--- src/rtl/seq_alu.sv ---
// Sequential ALU with valid/ready handshake and a shift-add multiplier (op 6).
// Define SEQ_ALU_HEX_EN to drive the seven-segment hex output; otherwise hex is blank.
module seq_alu #(
    parameter  int WIDTH  = 4,
    localparam int DIGITS = (2*WIDTH+3)/4
) (
    input  logic                  clock,
    input  logic                  resetn,
    input  logic [WIDTH-1:0]      a,
    input  logic [WIDTH-1:0]      b,
    input  logic                  cin,
    input  logic [2:0]            op,
    input  logic                  in_valid,
    output logic                  in_ready,
    output logic [2*WIDTH-1:0]    result,
    output logic                  out_valid,
    input  logic                  out_ready,
    output logic                  busy,
    output logic                  zero,
    output logic [7*DIGITS-1:0]   hex
);
    localparam int CW = $clog2(WIDTH+1);

    typedef enum logic {IDLE, MUL} state_t;
    state_t state, state_next;

    logic [2*WIDTH-1:0] mcand, prod, prod_next, alu_val;
    logic [WIDTH-1:0]   mplier;
    logic [CW-1:0]      cnt;
    logic               accept, last_iter;

    function automatic int unsigned ones(input logic [WIDTH-1:0] v);
        int unsigned n;
        n = 0;
        for (int unsigned i = 0; i < WIDTH; i++) n += int'(v[i]);
        return n;
    endfunction

    assign busy      = (state == MUL);
    assign in_ready  = !busy && (!out_valid || out_ready);
    assign accept    = in_valid && in_ready;
    assign last_iter = busy && (cnt == CW'(WIDTH-1));
    assign prod_next = prod + (mplier[0] ? mcand : '0);
    assign zero      = (result == '0);

    always_ff @(posedge clock or negedge resetn) begin
        if (!resetn) state <= IDLE;
        else         state <= state_next;
    end

    always_comb begin
        state_next = state;
        case (state)
            IDLE: if (accept && op == 3'd6) state_next = MUL;
            MUL:  if (last_iter)            state_next = IDLE;
            default:                        state_next = IDLE;
        endcase
    end

    always_comb begin
        alu_val = '0;
        case (op)
            3'd0: alu_val = (2*WIDTH)'(a) + (2*WIDTH)'(b) + (2*WIDTH)'(cin);
            3'd1: alu_val = {{(WIDTH-1){1'b0}}, (a < b), a - b};
            3'd2: alu_val = {a ^ b, a | b};
            3'd3: alu_val = (|{a, b}) ? {{WIDTH{1'b0}}, {WIDTH{1'b1}}} : '0;
            3'd4: alu_val = (ones(a) == 1 && ones(b) == 2) ? {a, b} : '0;
            3'd5: alu_val = {a, ~b};
            3'd7: alu_val = result + (2*WIDTH)'(a);
            default: alu_val = '0;
        endcase
    end

    always_ff @(posedge clock or negedge resetn) begin
        if (!resetn) begin
            result    <= '0;
            out_valid <= 1'b0;
            mcand     <= '0;
            mplier    <= '0;
            prod      <= '0;
            cnt       <= '0;
        end else begin
            if (busy) begin
                prod   <= prod_next;
                mcand  <= mcand << 1;
                mplier <= mplier >> 1;
                cnt    <= cnt + CW'(1);
            end
            // Operands are latched here so later input changes cannot disturb MUL.
            if (accept && op == 3'd6) begin
                mcand  <= (2*WIDTH)'(a);
                mplier <= b;
                prod   <= '0;
                cnt    <= '0;
            end
            if (last_iter) begin
                result    <= prod_next;
                out_valid <= 1'b1;
            end else if (accept && op != 3'd6) begin
                result    <= alu_val;
                out_valid <= 1'b1;
            end else if (out_ready) begin
                out_valid <= 1'b0;
            end
        end
    end

`ifdef SEQ_ALU_HEX_EN
    logic [4*DIGITS-1:0] padded;

    always_comb begin
        padded                = '0;
        padded[2*WIDTH-1:0]   = result;
    end

    function automatic logic [6:0] seg7(input logic [3:0] n);
        case (n)
            4'h0: seg7 = 7'b1000000;  4'h1: seg7 = 7'b1111001;
            4'h2: seg7 = 7'b0100100;  4'h3: seg7 = 7'b0110000;
            4'h4: seg7 = 7'b0011001;  4'h5: seg7 = 7'b0010010;
            4'h6: seg7 = 7'b0000010;  4'h7: seg7 = 7'b1111000;
            4'h8: seg7 = 7'b0000000;  4'h9: seg7 = 7'b0010000;
            4'hA: seg7 = 7'b0001000;  4'hB: seg7 = 7'b0000011;
            4'hC: seg7 = 7'b1000110;  4'hD: seg7 = 7'b0100001;
            4'hE: seg7 = 7'b0000110;  default: seg7 = 7'b0001110;
        endcase
    endfunction

    for (genvar i = 0; i < DIGITS; i++) begin : g_digit
        assign hex[7*i +: 7] = seg7(padded[4*i +: 4]);
    end
`else
    assign hex = '1;
`endif
endmodule

--- config.mk ---
export PLATFORM = ihp-sg13g2
export DESIGN_NAME = seq_alu
export DESIGN_NICKNAME = d
export VERILOG_FILES = /design/src/rtl/seq_alu.sv
export SDC_FILE = /design/constraint.sdc
export NUM_CORES = 1
export LEC_CHECK = 0
export BUFFER_PORTS_ARGS = -buffer_cell sg13g2_buf_2
export CORE_AREA = 18 18 115 118
export CTS_CLUSTER_DIAMETER = 80
export CTS_CLUSTER_SIZE = 7
export DETAILED_ROUTE_END_ITERATION = 10
export DIE_AREA = 0 0 133 136
export GPL_TIMING_DRIVEN = 0
export PLACE_DENSITY = 0.86
export SYNTH_ARGS = -nofsm -noshare
export SYNTH_HDL_FRONTEND = slang
export SYNTH_SLANG_ARGS = --single-unit
--- constraint.sdc ---
create_clock -name clock -period 1.6 [get_ports clock]
set_clock_uncertainty 0.05 [all_clocks]
set_input_delay 0.24 -clock clock [delete_from_list [all_inputs] [get_ports clock]]
set_output_delay 0.24 -clock clock [all_outputs]
set_load 0.005 [all_outputs]
==> results.toml, run 1 <==
[drt]
routed_wirelength_mm = 12.5
drt-vias-per-instance = 6.67
route.vias.total = 3364
drt_iter0_drc = 438
final_antenna_net_count = 0
drt_pre_antenna_iters = 4
post_drt_wl_per_cell_um = 24.8
drc = 0

[finish]
layout.cells.non_filler = 504
flow.area_growth_from_synthesis_pct = 13.2
final_core_utilization = 0.658
fillers = 501
drive_above_1_share = 0.139
insertedDiodeCount = 0
finalNetCount = 515
multi_input_gate_area_sq_um = 3210
sequential_cell_area_sq_um = 1620

[synth]
cell_type_contributing_the_most_total_cell_area_after_synthesis = "sg13g2_dfrbpq_1"
mappedNetlistArea_sq_um = 5510
synth_cell_type_count = 37
yosys-mux-area-fraction = 0.00988
main_combinational_cell_family_by_area_after_synthesis = "simple AND/OR/NAND/NOR gates"
post_synth_inst_count = 420
synth.ff_latch_count = 33
yosys.area_share.simple = 0.303
synth_area_leaders = "sg13g2_dfrbpq_1, sg13g2_o21ai_1, sg13g2_nand2_1"
postSynthAreaPerCell_sq_um = 13.1
yosys.area.top_type_share = 0.293
ys_warn_count = 1
synth_xor_xnor_area_share = 0.0790
sequential_element_share_of_the_synthesized_area = 0.293
area_fraction_in_compound_gates_after_synthesis = 0.190

[floorplan]
taps = 0
pin_count = 42
die_height_um = 136
dieArea_sq_um = 18100
core_area_sq_um = 9480
placementRows = 26
start_util = 0.581
die_width_um = 133

[placement]
place_inst = 481
gp_congestion = 0.517
detailedPlacementHpwl_mm = 9.83
port_buffers = 21

[setup_path]
timing.critical_path.depth = 7
timing.reg2reg.worst_path_depth = 7
criticalPathCategory = "reg2reg"
worst_path_dominant_cell_family = "compound AO/OA/AOI/OAI gates"
worst_path_largest_cell_delay_ns = 0.26
start_kind = "register"
worst_ep_required_time_ns = 1.65
crit_path_cell_trace = "a21oi_1, o21ai_1, a221oi_1, nor3_2, mux2_1, a221oi_1, a21oi_1"
timing.critical_path.slowest_stage_cell = "sg13g2_dfrbpq_1"
critical_path.endpoint_type = "register"
cp_data_arrival_time_ns = 1.60
path_max_fanout = 7
critPathBufInv = 0
rrSetupSlack_ns = 0.05

[timing]
setup_violations = 0
final.min_clock_period_ns = 1.55
fanout_violations = 0
max_freq_mhz = 644
max_slew.worst_pin.slew_ns = 0.262
setup_repair_after_global_routing_missed_its_margin = "yes"
tightest_slew_margin_relative_to_the_limit = 0.896
share_of_the_clock_period_used_by_the_worst_path = 0.970
finalHoldViolCount = 0
finalMaxSlewViolations = 0

[clock_tree]
htree_num_levels = 3
max-clock-path-buffers = 2
worst_setup_hold_path_clk_slew_ns = 0.04
ctsRootBufferMaster = "sg13g2_buf_4"
clk-insertion-delay-late_ns = 0.22
cts_made_buffers = 9
cts_num_sinks = 33
cts_tree = "built"

[grt]
grt_first_pass_wirelength_mm = 20.0
globalRouteTotalUtil = 0.0981
pin_count_of_the_biggest_net_entering_global_routing = 9
grt_pass1_vias = 3263
grt_overflow = 0
antenna_found_initial = 0

[power]
leakagePower_nw = 235
clock_power_frac = 0.115
max-vdd-ir-drop_uv = 5120
p_int_mw = 2.48
power.switching_fraction = 0.332
power.share.sequential = 0.478
p_sw_mw = 1.23
powerDensity_nw_per_um2 = 594
power.combinational.fraction = 0.407

[min_path]
timing.hold.worst.class = "in2reg"
hold_path_depth = 3

[flow_run]
drv_cap = 0

[run_status]
outcome = "complete, no violations"
[worst register-to-register path: cells and delay by family (launching register included)]
| family | cells | stage delay (ns) |
|---|---|---|
| and+or+nand+nor | 1 | 0.22 |
| AOI/OAI and AO/OA | 5 | 0.69 |
| DFF | 1 | 0.26 |
| muxes | 1 | 0.21 |
[sequential cells by signal, indices dropped and copies added, names as in the netlist]
name       count
busy           1
cnt            3
mcand          8
mplier         4
out_valid      1
prod           8
result         8
[cells in the final DEF (no fill, tap or decap), types with 2 or more instances in the layout]
| master | count |
|---|---|
| sg13g2_a21o_1 | 10 |
| sg13g2_a21oi_1 | 17 |
| sg13g2_a221oi_1 | 13 |
| sg13g2_a22oi_1 | 15 |
| sg13g2_and2_1 | 13 |
| sg13g2_and3_1 | 6 |
| sg13g2_and4_1 | 2 |
| sg13g2_buf_1 | 57 |
| sg13g2_buf_16 | 2 |
| sg13g2_buf_2 | 35 |
| sg13g2_buf_4 | 14 |
| sg13g2_buf_8 | 6 |
| sg13g2_dfrbpq_1 | 30 |
| sg13g2_dfrbpq_2 | 3 |
| sg13g2_inv_1 | 23 |
| sg13g2_inv_2 | 2 |
| sg13g2_mux2_1 | 3 |
| sg13g2_nand2_1 | 47 |
| sg13g2_nand2b_1 | 13 |
| sg13g2_nand3_1 | 16 |
| sg13g2_nand3b_1 | 5 |
| sg13g2_nand4_1 | 13 |
| sg13g2_nor2_1 | 31 |
| sg13g2_nor2_2 | 2 |
| sg13g2_nor2b_1 | 6 |
| sg13g2_nor3_1 | 10 |
| sg13g2_nor4_1 | 4 |
| sg13g2_o21ai_1 | 43 |
| sg13g2_or2_1 | 9 |
| sg13g2_or4_1 | 3 |
| sg13g2_tiehi | 14 |
| sg13g2_xnor2_1 | 19 |
| sg13g2_xor2_1 | 11 |
[synth_stat cells]
cell type,n
sg13g2_mux2_1,3
sg13g2_buf_8,6
sg13g2_nor3_1,10
sg13g2_nor2_1,31
sg13g2_nand3b_1,5
sg13g2_a221oi_1,13
sg13g2_nand2b_1,13
sg13g2_nor2b_1,6
sg13g2_nand3_1,16
sg13g2_or4_1,3
sg13g2_a21o_2,1
sg13g2_a21oi_1,18
sg13g2_xnor2_1,19
sg13g2_nor4_1,4
sg13g2_buf_16,2
sg13g2_and3_1,7
sg13g2_xor2_1,11
sg13g2_nand4_1,13
sg13g2_inv_2,1
sg13g2_or2_1,9
sg13g2_dfrbpq_1,33
sg13g2_a22oi_1,15
sg13g2_buf_4,3
sg13g2_nand2_1,47
sg13g2_or3_1,1
sg13g2_inv_1,17
sg13g2_nor2_2,2
sg13g2_and2_1,13
sg13g2_buf_2,13
sg13g2_nor2b_2,1
sg13g2_tiehi,1
sg13g2_buf_1,26
sg13g2_and4_1,2
sg13g2_a21o_1,10
sg13g2_nor3_2,1
sg13g2_nor4_2,1
sg13g2_o21ai_1,43
[repair_timing]
| item | CTS | global route |
|---|---|---|
| setup buffers | 1 | 6 |
| gates cloned | 0 | 0 |
| pin swaps | 1 | 6 |
| endpoints found under the setup margin | 5 | 8 |
| resized for setup | 3 | 8 |
| hold buffers | 0 | 0 |
[area by class of cell]
cell class              instances  area share
clock buffers                   9      0.0209
tie cells                      14      0.0163
multi-input cells             318       0.515
flip-flops and latches         33       0.260
repair buffers                 55      0.0727
clock inverters                 7     0.00610
plain buffers                  50      0.0933
inverters                      18      0.0163
[logic make-up after synthesis]
family	after synthesis
AOI/OAI and AO/OA	100
xor gates and xnor gates	30
buffers and inverters	68
DFF	33
muxes	3
other	1
and+or+nand+nor	185
[power groups by stage]
stage                     Clock (mW)  Sequential, mW  Combinational (mW)
after floorplan                    0            1.73                1.03
after global placement             0            1.76                1.34
after detailed placement           0            1.78                1.44
after CTS                      0.436            1.77                1.46
after global routing           0.477            1.81                1.67
final                          0.425            1.77                1.51
[metal layers]
metal	up-vias	share of wire	global-route usage	routed length, um
Metal5	-	0.0072	0	90
Metal1	1613	-	-	-
Metal3	199	0.44	0.150	5440
Metal2	1538	0.47	0.254	5930
Metal4	14	0.083	0.00325	1040
[final timing paths]
path / endpoint / startpoint
min reg2reg: mplier[1] / mplier[1]
max: result[6] / result[0]
min in group asynchronous: prod[6] / resetn
max in group asynchronous: prod[3] / resetn
min: mplier[0] / b[0]
max reg2reg: result[6] / result[0]
[through the flow]
stage / total power, mW / setup TNS [ns] / instance area [sq um] / hold slack (ns) / setup WS (ns)
floorplan: 2.75 / 0 / 5610 / 0.223 / 0.232
global placement: 3.11 / 0 / 5800 / 0.238 / 0.108
detailed placement: 3.22 / -0.673 / 5990 / 0.242 / -0.181
CTS: 3.66 / 0 / 6170 / 0.168 / 0.00319
global route: 3.96 / -0.0883 / 6240 / 0.155 / -0.0453
finish: 3.71 / 0 / 6240 / 0.175 / 0.0478
No activity file was read; power rests on OpenSTA's default activity.
==> inputs of run 2 (changes only) <==
--- a/config.mk
+++ b/config.mk
@@ -6,13 +6,13 @@
 export NUM_CORES = 1
 export LEC_CHECK = 0
 export BUFFER_PORTS_ARGS = -buffer_cell sg13g2_buf_2
-export CORE_AREA = 18 18 115 118
+export CORE_AREA = 18 18 124 127
 export CTS_CLUSTER_DIAMETER = 80
 export CTS_CLUSTER_SIZE = 7
 export DETAILED_ROUTE_END_ITERATION = 10
-export DIE_AREA = 0 0 133 136
+export DIE_AREA = 0 0 142 145
 export GPL_TIMING_DRIVEN = 0
-export PLACE_DENSITY = 0.86
+export PLACE_DENSITY = 0.75
 export SYNTH_ARGS = -nofsm -noshare
 export SYNTH_HDL_FRONTEND = slang
 export SYNTH_SLANG_ARGS = --single-unit
==> constraint.sdc (replaced) <==
create_clock -name clock -period 1.55 [get_ports clock]
set_clock_uncertainty 0.05 [all_clocks]
set_input_delay 0.2325 -clock clock [delete_from_list [all_inputs] [get_ports clock]]
set_output_delay 0.2325 -clock clock [all_outputs]
set_load 0.005 [all_outputs]
==> results.toml, run 2 (same netlist as run 1, synthesis figures left out) <==
[run_status]
outcome = "complete, no violations"

[finish]
final_core_utilization = 0.561
reg_top3 = "mcand: 8 flops, prod: 8 flops, result: 8 flops"
sequential_cell_area_sq_um = 1630
drive_above_1_share = 0.150
multi_input_gate_area_sq_um = 3210
mostFrequentLayoutCell = "sg13g2_buf_1"
fillers = 657
layout_common_cells = "sg13g2_buf_1, sg13g2_nand2_1, sg13g2_o21ai_1"
flow.area_growth_from_synthesis_pct = 13.8
layout.cells.non_filler = 506
insertedDiodeCount = 0
finalNetCount = 517

[grt]
pin_count_of_the_biggest_net_entering_global_routing = 9
antenna_found_initial = 0
grt_first_pass_wirelength_mm = 20.0
grt_pass1_vias = 3220
globalRouteTotalUtil = 0.0845
grt_overflow = 0

[drt]
drt_pre_antenna_iters = 4
final_antenna_net_count = 0
drt_iter0_drc = 268
drc = 0
routed_wirelength_mm = 12.5
route.vias.total = 3168
post_drt_wl_per_cell_um = 24.8
drt-vias-per-instance = 6.26

[timing]
tightest_slew_margin_relative_to_the_limit = 0.902
fanout_violations = 0
max_slew.worst_pin.slew_ns = 0.245
finalMaxSlewViolations = 0
setup_repair_after_global_routing_missed_its_margin = "yes"
setup_violations = 0
max_freq_mhz = 679
share_of_the_clock_period_used_by_the_worst_path = 0.950
final.min_clock_period_ns = 1.47
finalHoldViolCount = 0

[clock_tree]
max-clock-path-buffers = 2
ctsRootBufferMaster = "sg13g2_buf_4"
cts_tree = "built"
clk-insertion-delay-late_ns = 0.22
htree_num_levels = 3
worst_setup_hold_path_clk_slew_ns = 0.04
cts_num_sinks = 33
cts_made_buffers = 9

[setup_path]
path_max_fanout = 6
criticalPathCategory = "reg2reg"
worst_path_dominant_cell_family = "simple AND/OR/NAND/NOR gates"
cp_data_arrival_time_ns = 1.51
crit_path_cell_trace = "a21o_2, and3_1, buf_2, nor3_1, nor4_2, buf_2, mux2_1, nand4_1, nand4_1"
start_kind = "register"
worst_path_largest_cell_delay_ns = 0.22
critPathBufInv = 2
timing.critical_path.slowest_stage_cell = "sg13g2_dfrbpq_2"
critical_path.endpoint_type = "register"
worst_ep_required_time_ns = 1.59

[floorplan]
placementRows = 28
dieArea_sq_um = 20600
die_height_um = 145
die_width_um = 142
core_area_sq_um = 11200
taps = 0
pin_count = 42
start_util = 0.493

[min_path]
timing.hold.worst.class = "in2reg"

[placement]
place_inst = 481
port_buffers = 21
gp_congestion = 0.549
detailedPlacementHpwl_mm = 9.93

[power]
powerDensity_nw_per_um2 = 613
max-vdd-ir-drop_uv = 5010
leakagePower_nw = 334
power_mw = 3.84

[flow_run]
drv_cap = 0
[run 2: cell types whose count changed in the layout (fill, tap and decap cells not counted), sizes merged]
cell  before  now
buf      114  116
[run 2: worst paths after layout]
path	startpoint	end	slack (ns)	depth (start not counted)
hold reg to reg	mplier[2]	mplier[2]	0.26	2
min in group asynchronous	resetn	prod[2]	0.30	2
max in group asynchronous	resetn	mplier[1]	0.84	3
setup / recovery	mcand[0]	result[7]	0.08	9
setup reg to reg	mcand[0]	result[7]	0.08	9
hold / removal	b[0]	mplier[0]	0.16	3
[run 2: area by class of cell]
class,count,share of cell area
buffer,49,0.0922
clock buffer,9,0.0208
clock inverter,7,0.00607
inverter,18,0.0162
multi-input combinational,318,0.512
sequential,33,0.259
tie,14,0.0162
timing repair buffer,58,0.0772
[run 2: timing repair]
action                                  CTS  global route
endpoints found under the setup margin   19             8
hold buffers                              0             0
gates resized for setup                   5            13
setup buffers                             2             8
pin swaps                                 2             7
[run 2: through the flow]
stage | area [sq um] | TNS (ns) | setup WS, ns | hold WS [ns]
2_1_floorplan | 5610 | 0 | 0.185 | 0.223
3_3_place_gp | 5800 | 0 | 0.0449 | 0.239
3_5_place_dp | 5990 | -1.30 | -0.240 | 0.243
4_1_cts | 6190 | 0 | 0.0174 | 0.144
5_1_grt | 6270 | -0.0261 | -0.0245 | 0.147
6_report | 6270 | 0 | 0.0776 | 0.160
[run 2: layer usage]
metal / track usage / vias to the layer above / routed length [um] / share of wire
Metal4: 0.00154 / 0 / 694 / 0.055
Metal1: - / 1620 / - / -
Metal2: 0.205 / 1432 / 6150 / 0.49
Metal5: 0 / - / 0 / 0
Metal3: 0.138 / 116 / 5690 / 0.45
[run 2: power breakdown]
group,switching [mW],internal [mW]
logic,0.857,0.708
clock network,0.214,0.226
registers,0.204,1.64
total,1.27,2.57
[run 2: worst min-delay path, stage by stage]
cell            delay [ns]
sg13g2_buf_16         0.05
sg13g2_a22oi_1        0.05
sg13g2_o21ai_1        0.04
==> inputs of run 3 (changes only) <==
==> constraint.sdc (replaced) <==
create_clock -name clock -period 1.6 [get_ports clock]
set_clock_uncertainty 0.05 [all_clocks]
set_input_delay 0.24 -clock clock [delete_from_list [all_inputs] [get_ports clock]]
set_output_delay 0.24 -clock clock [all_outputs]
set_load 0.005 [all_outputs]
==> results.toml, run 3 (same netlist as run 1, synthesis figures left out) <==
[drt]
route.vias.total = 3193
routed_wirelength_mm = 12.5
post_drt_wl_per_cell_um = 24.9
wl_metal3_mm = 5.69
drc = 0
wl_metal4_um = 638
drt-vias-per-instance = 6.36
drt_iter0_drc = 285
drt_pre_antenna_iters = 4
final_antenna_net_count = 0
routedLengthmetal2_mm = 6.16

[clock_tree]
max-clock-path-buffers = 2
htree_num_levels = 3
cts_made_buffers = 9
worst_setup_hold_path_clk_slew_ns = 0.04
ctsRootBufferMaster = "sg13g2_buf_4"
cts_tree = "built"
clk-insertion-delay-late_ns = 0.23
cts_num_sinks = 33

[grt]
antenna_found_initial = 0
pin_count_of_the_biggest_net_entering_global_routing = 9
globalRouteTotalUtil = 0.0844
grt_pass1_vias = 3223
grt_overflow = 0
grt_first_pass_wirelength_mm = 20.0

[finish]
insertedDiodeCount = 0
reg_top3 = "mcand: 8 flops, prod: 8 flops, result: 8 flops"
final_core_utilization = 0.558
flow.area_growth_from_synthesis_pct = 13.1
finalNetCount = 513
drive_above_1_share = 0.141
mostFrequentLayoutCell = "sg13g2_buf_1"
layout_common_cells = "sg13g2_buf_1, sg13g2_nand2_1, sg13g2_o21ai_1"

[placement]
port_buffers = 21
gp_congestion = 0.549
detailedPlacementHpwl_mm = 9.93
post-place-ws_ns = -0.190

[setup_path]
path_max_fanout = 8
timing.critical_path.slowest_stage_cell = "sg13g2_dfrbpq_2"
rrSetupSlack_ns = 0.11
start_kind = "register"
crit_path_cell_trace = "buf_8, buf_4, nand3_1, or2_1, and2_1, buf_4, buf_4, nand2_1, nand4_1, a221oi_1, a221oi_1"
launch_instance_of_the_worst_register_to_register_path = "busy"
criticalPathCategory = "reg2reg"
path_common_cell = "sg13g2_buf_4"
worst_path_largest_cell_delay_ns = 0.20
reg2reg_to = "result[3]"
timing.reg2reg.worst_path_depth = 11
worst_ep_required_time_ns = 1.65
critPathBufInv = 4
worst_path_dominant_cell_family = "simple AND/OR/NAND/NOR gates"
critical_path.endpoint_type = "register"
cp_data_arrival_time_ns = 1.53

[min_path]
hold_sp = "b[0]"
endpoint_with_the_worst_hold_slack = "mplier[0]"
timing.hold.worst.class = "in2reg"
hold_path_depth = 3

[power]
leakagePower_nw = 337
powerDensity_nw_per_um2 = 596
max-vdd-ir-drop_uv = 4850

[floorplan]
placementRows = 28
die_height_um = 145
core_area_sq_um = 11200
dieArea_sq_um = 20600
taps = 0
pin_count = 42
start_util = 0.493
die_width_um = 142

[timing]
finalMaxSlewViolations = 0
final.min_clock_period_ns = 1.49
holdWs_ns = 0.162
fanout_violations = 0
max_slew.worst_pin.slew_ns = 0.287
setup_violations = 0
final_critical_path_setup_slack_ns = 0.114
tightest_slew_margin_relative_to_the_limit = 0.885
share_of_the_clock_period_used_by_the_worst_path = 0.928
max_freq_mhz = 673
finalHoldViolCount = 0

[flow_run]
drv_cap = 0

[run_status]
outcome = "complete, no violations"
-- run 3: final cells by class --
type / count / area, sq um
fillers: 657 / 4940
multi-input cells: 318 / 3210
flip-flops and latches: 33 / 1620
plain buffers: 49 / 579
repair buffers: 54 / 450
clock buffers: 9 / 131
tie cells: 14 / 102
inverters: 18 / 102
clock inverters: 7 / 38.1
-- run 3: worst max-delay path by stage --
stage / start / endpoint / cells after the start
after global placement: b[1] / result[1] / 9
final: busy / result[3] / 11
after floorplan: b[3] / result[0] / 9
after detailed placement: busy / result[3] / 12
after CTS: prod[0] / result[7] / 8
after global routing: a[1] / result[6] / 9
-- run 3: through the flow --
step | area, sq um | setup TNS, ns | std cells | total power [mW]
after floorplan | 5610 | 0 | 433 | 2.75
final | 6240 | 0 | 502 | 3.72
after global routing | 6240 | -0.00258 | 502 | 3.95
after global placement | 5800 | 0 | 454 | 3.13
after CTS | 6180 | 0 | 498 | 3.68
after detailed placement | 5990 | -0.804 | 481 | 3.23
-- run 3: routing by layer --
layer   share of wire  track usage
Metal5        0.00048            0
Metal3           0.46        0.138
Metal2           0.49        0.204
Metal4          0.051      0.00264
-- run 3: what timing repair did --
action,in CTS,in global routing
pin swaps,2,5
setup buffers,1,5
gates resized for setup,4,10
hold buffers,0,0
setup endpoints to repair,7,5
-- run 3: power by group --
group / internal, mW / switching [mW]
clock network: 0.219 / 0.211
registers: 1.58 / 0.196
logic: 0.677 / 0.831
-- run 3: worst reg2reg max path: cells and delay by family (launching register included) --
| kind | cells | stage delay (ns) |
|---|---|---|
| compound gates | 2 | 0.21 |
| buf+inv | 4 | 0.36 |
| flops | 1 | 0.20 |
| simple gates | 5 | 0.55 |
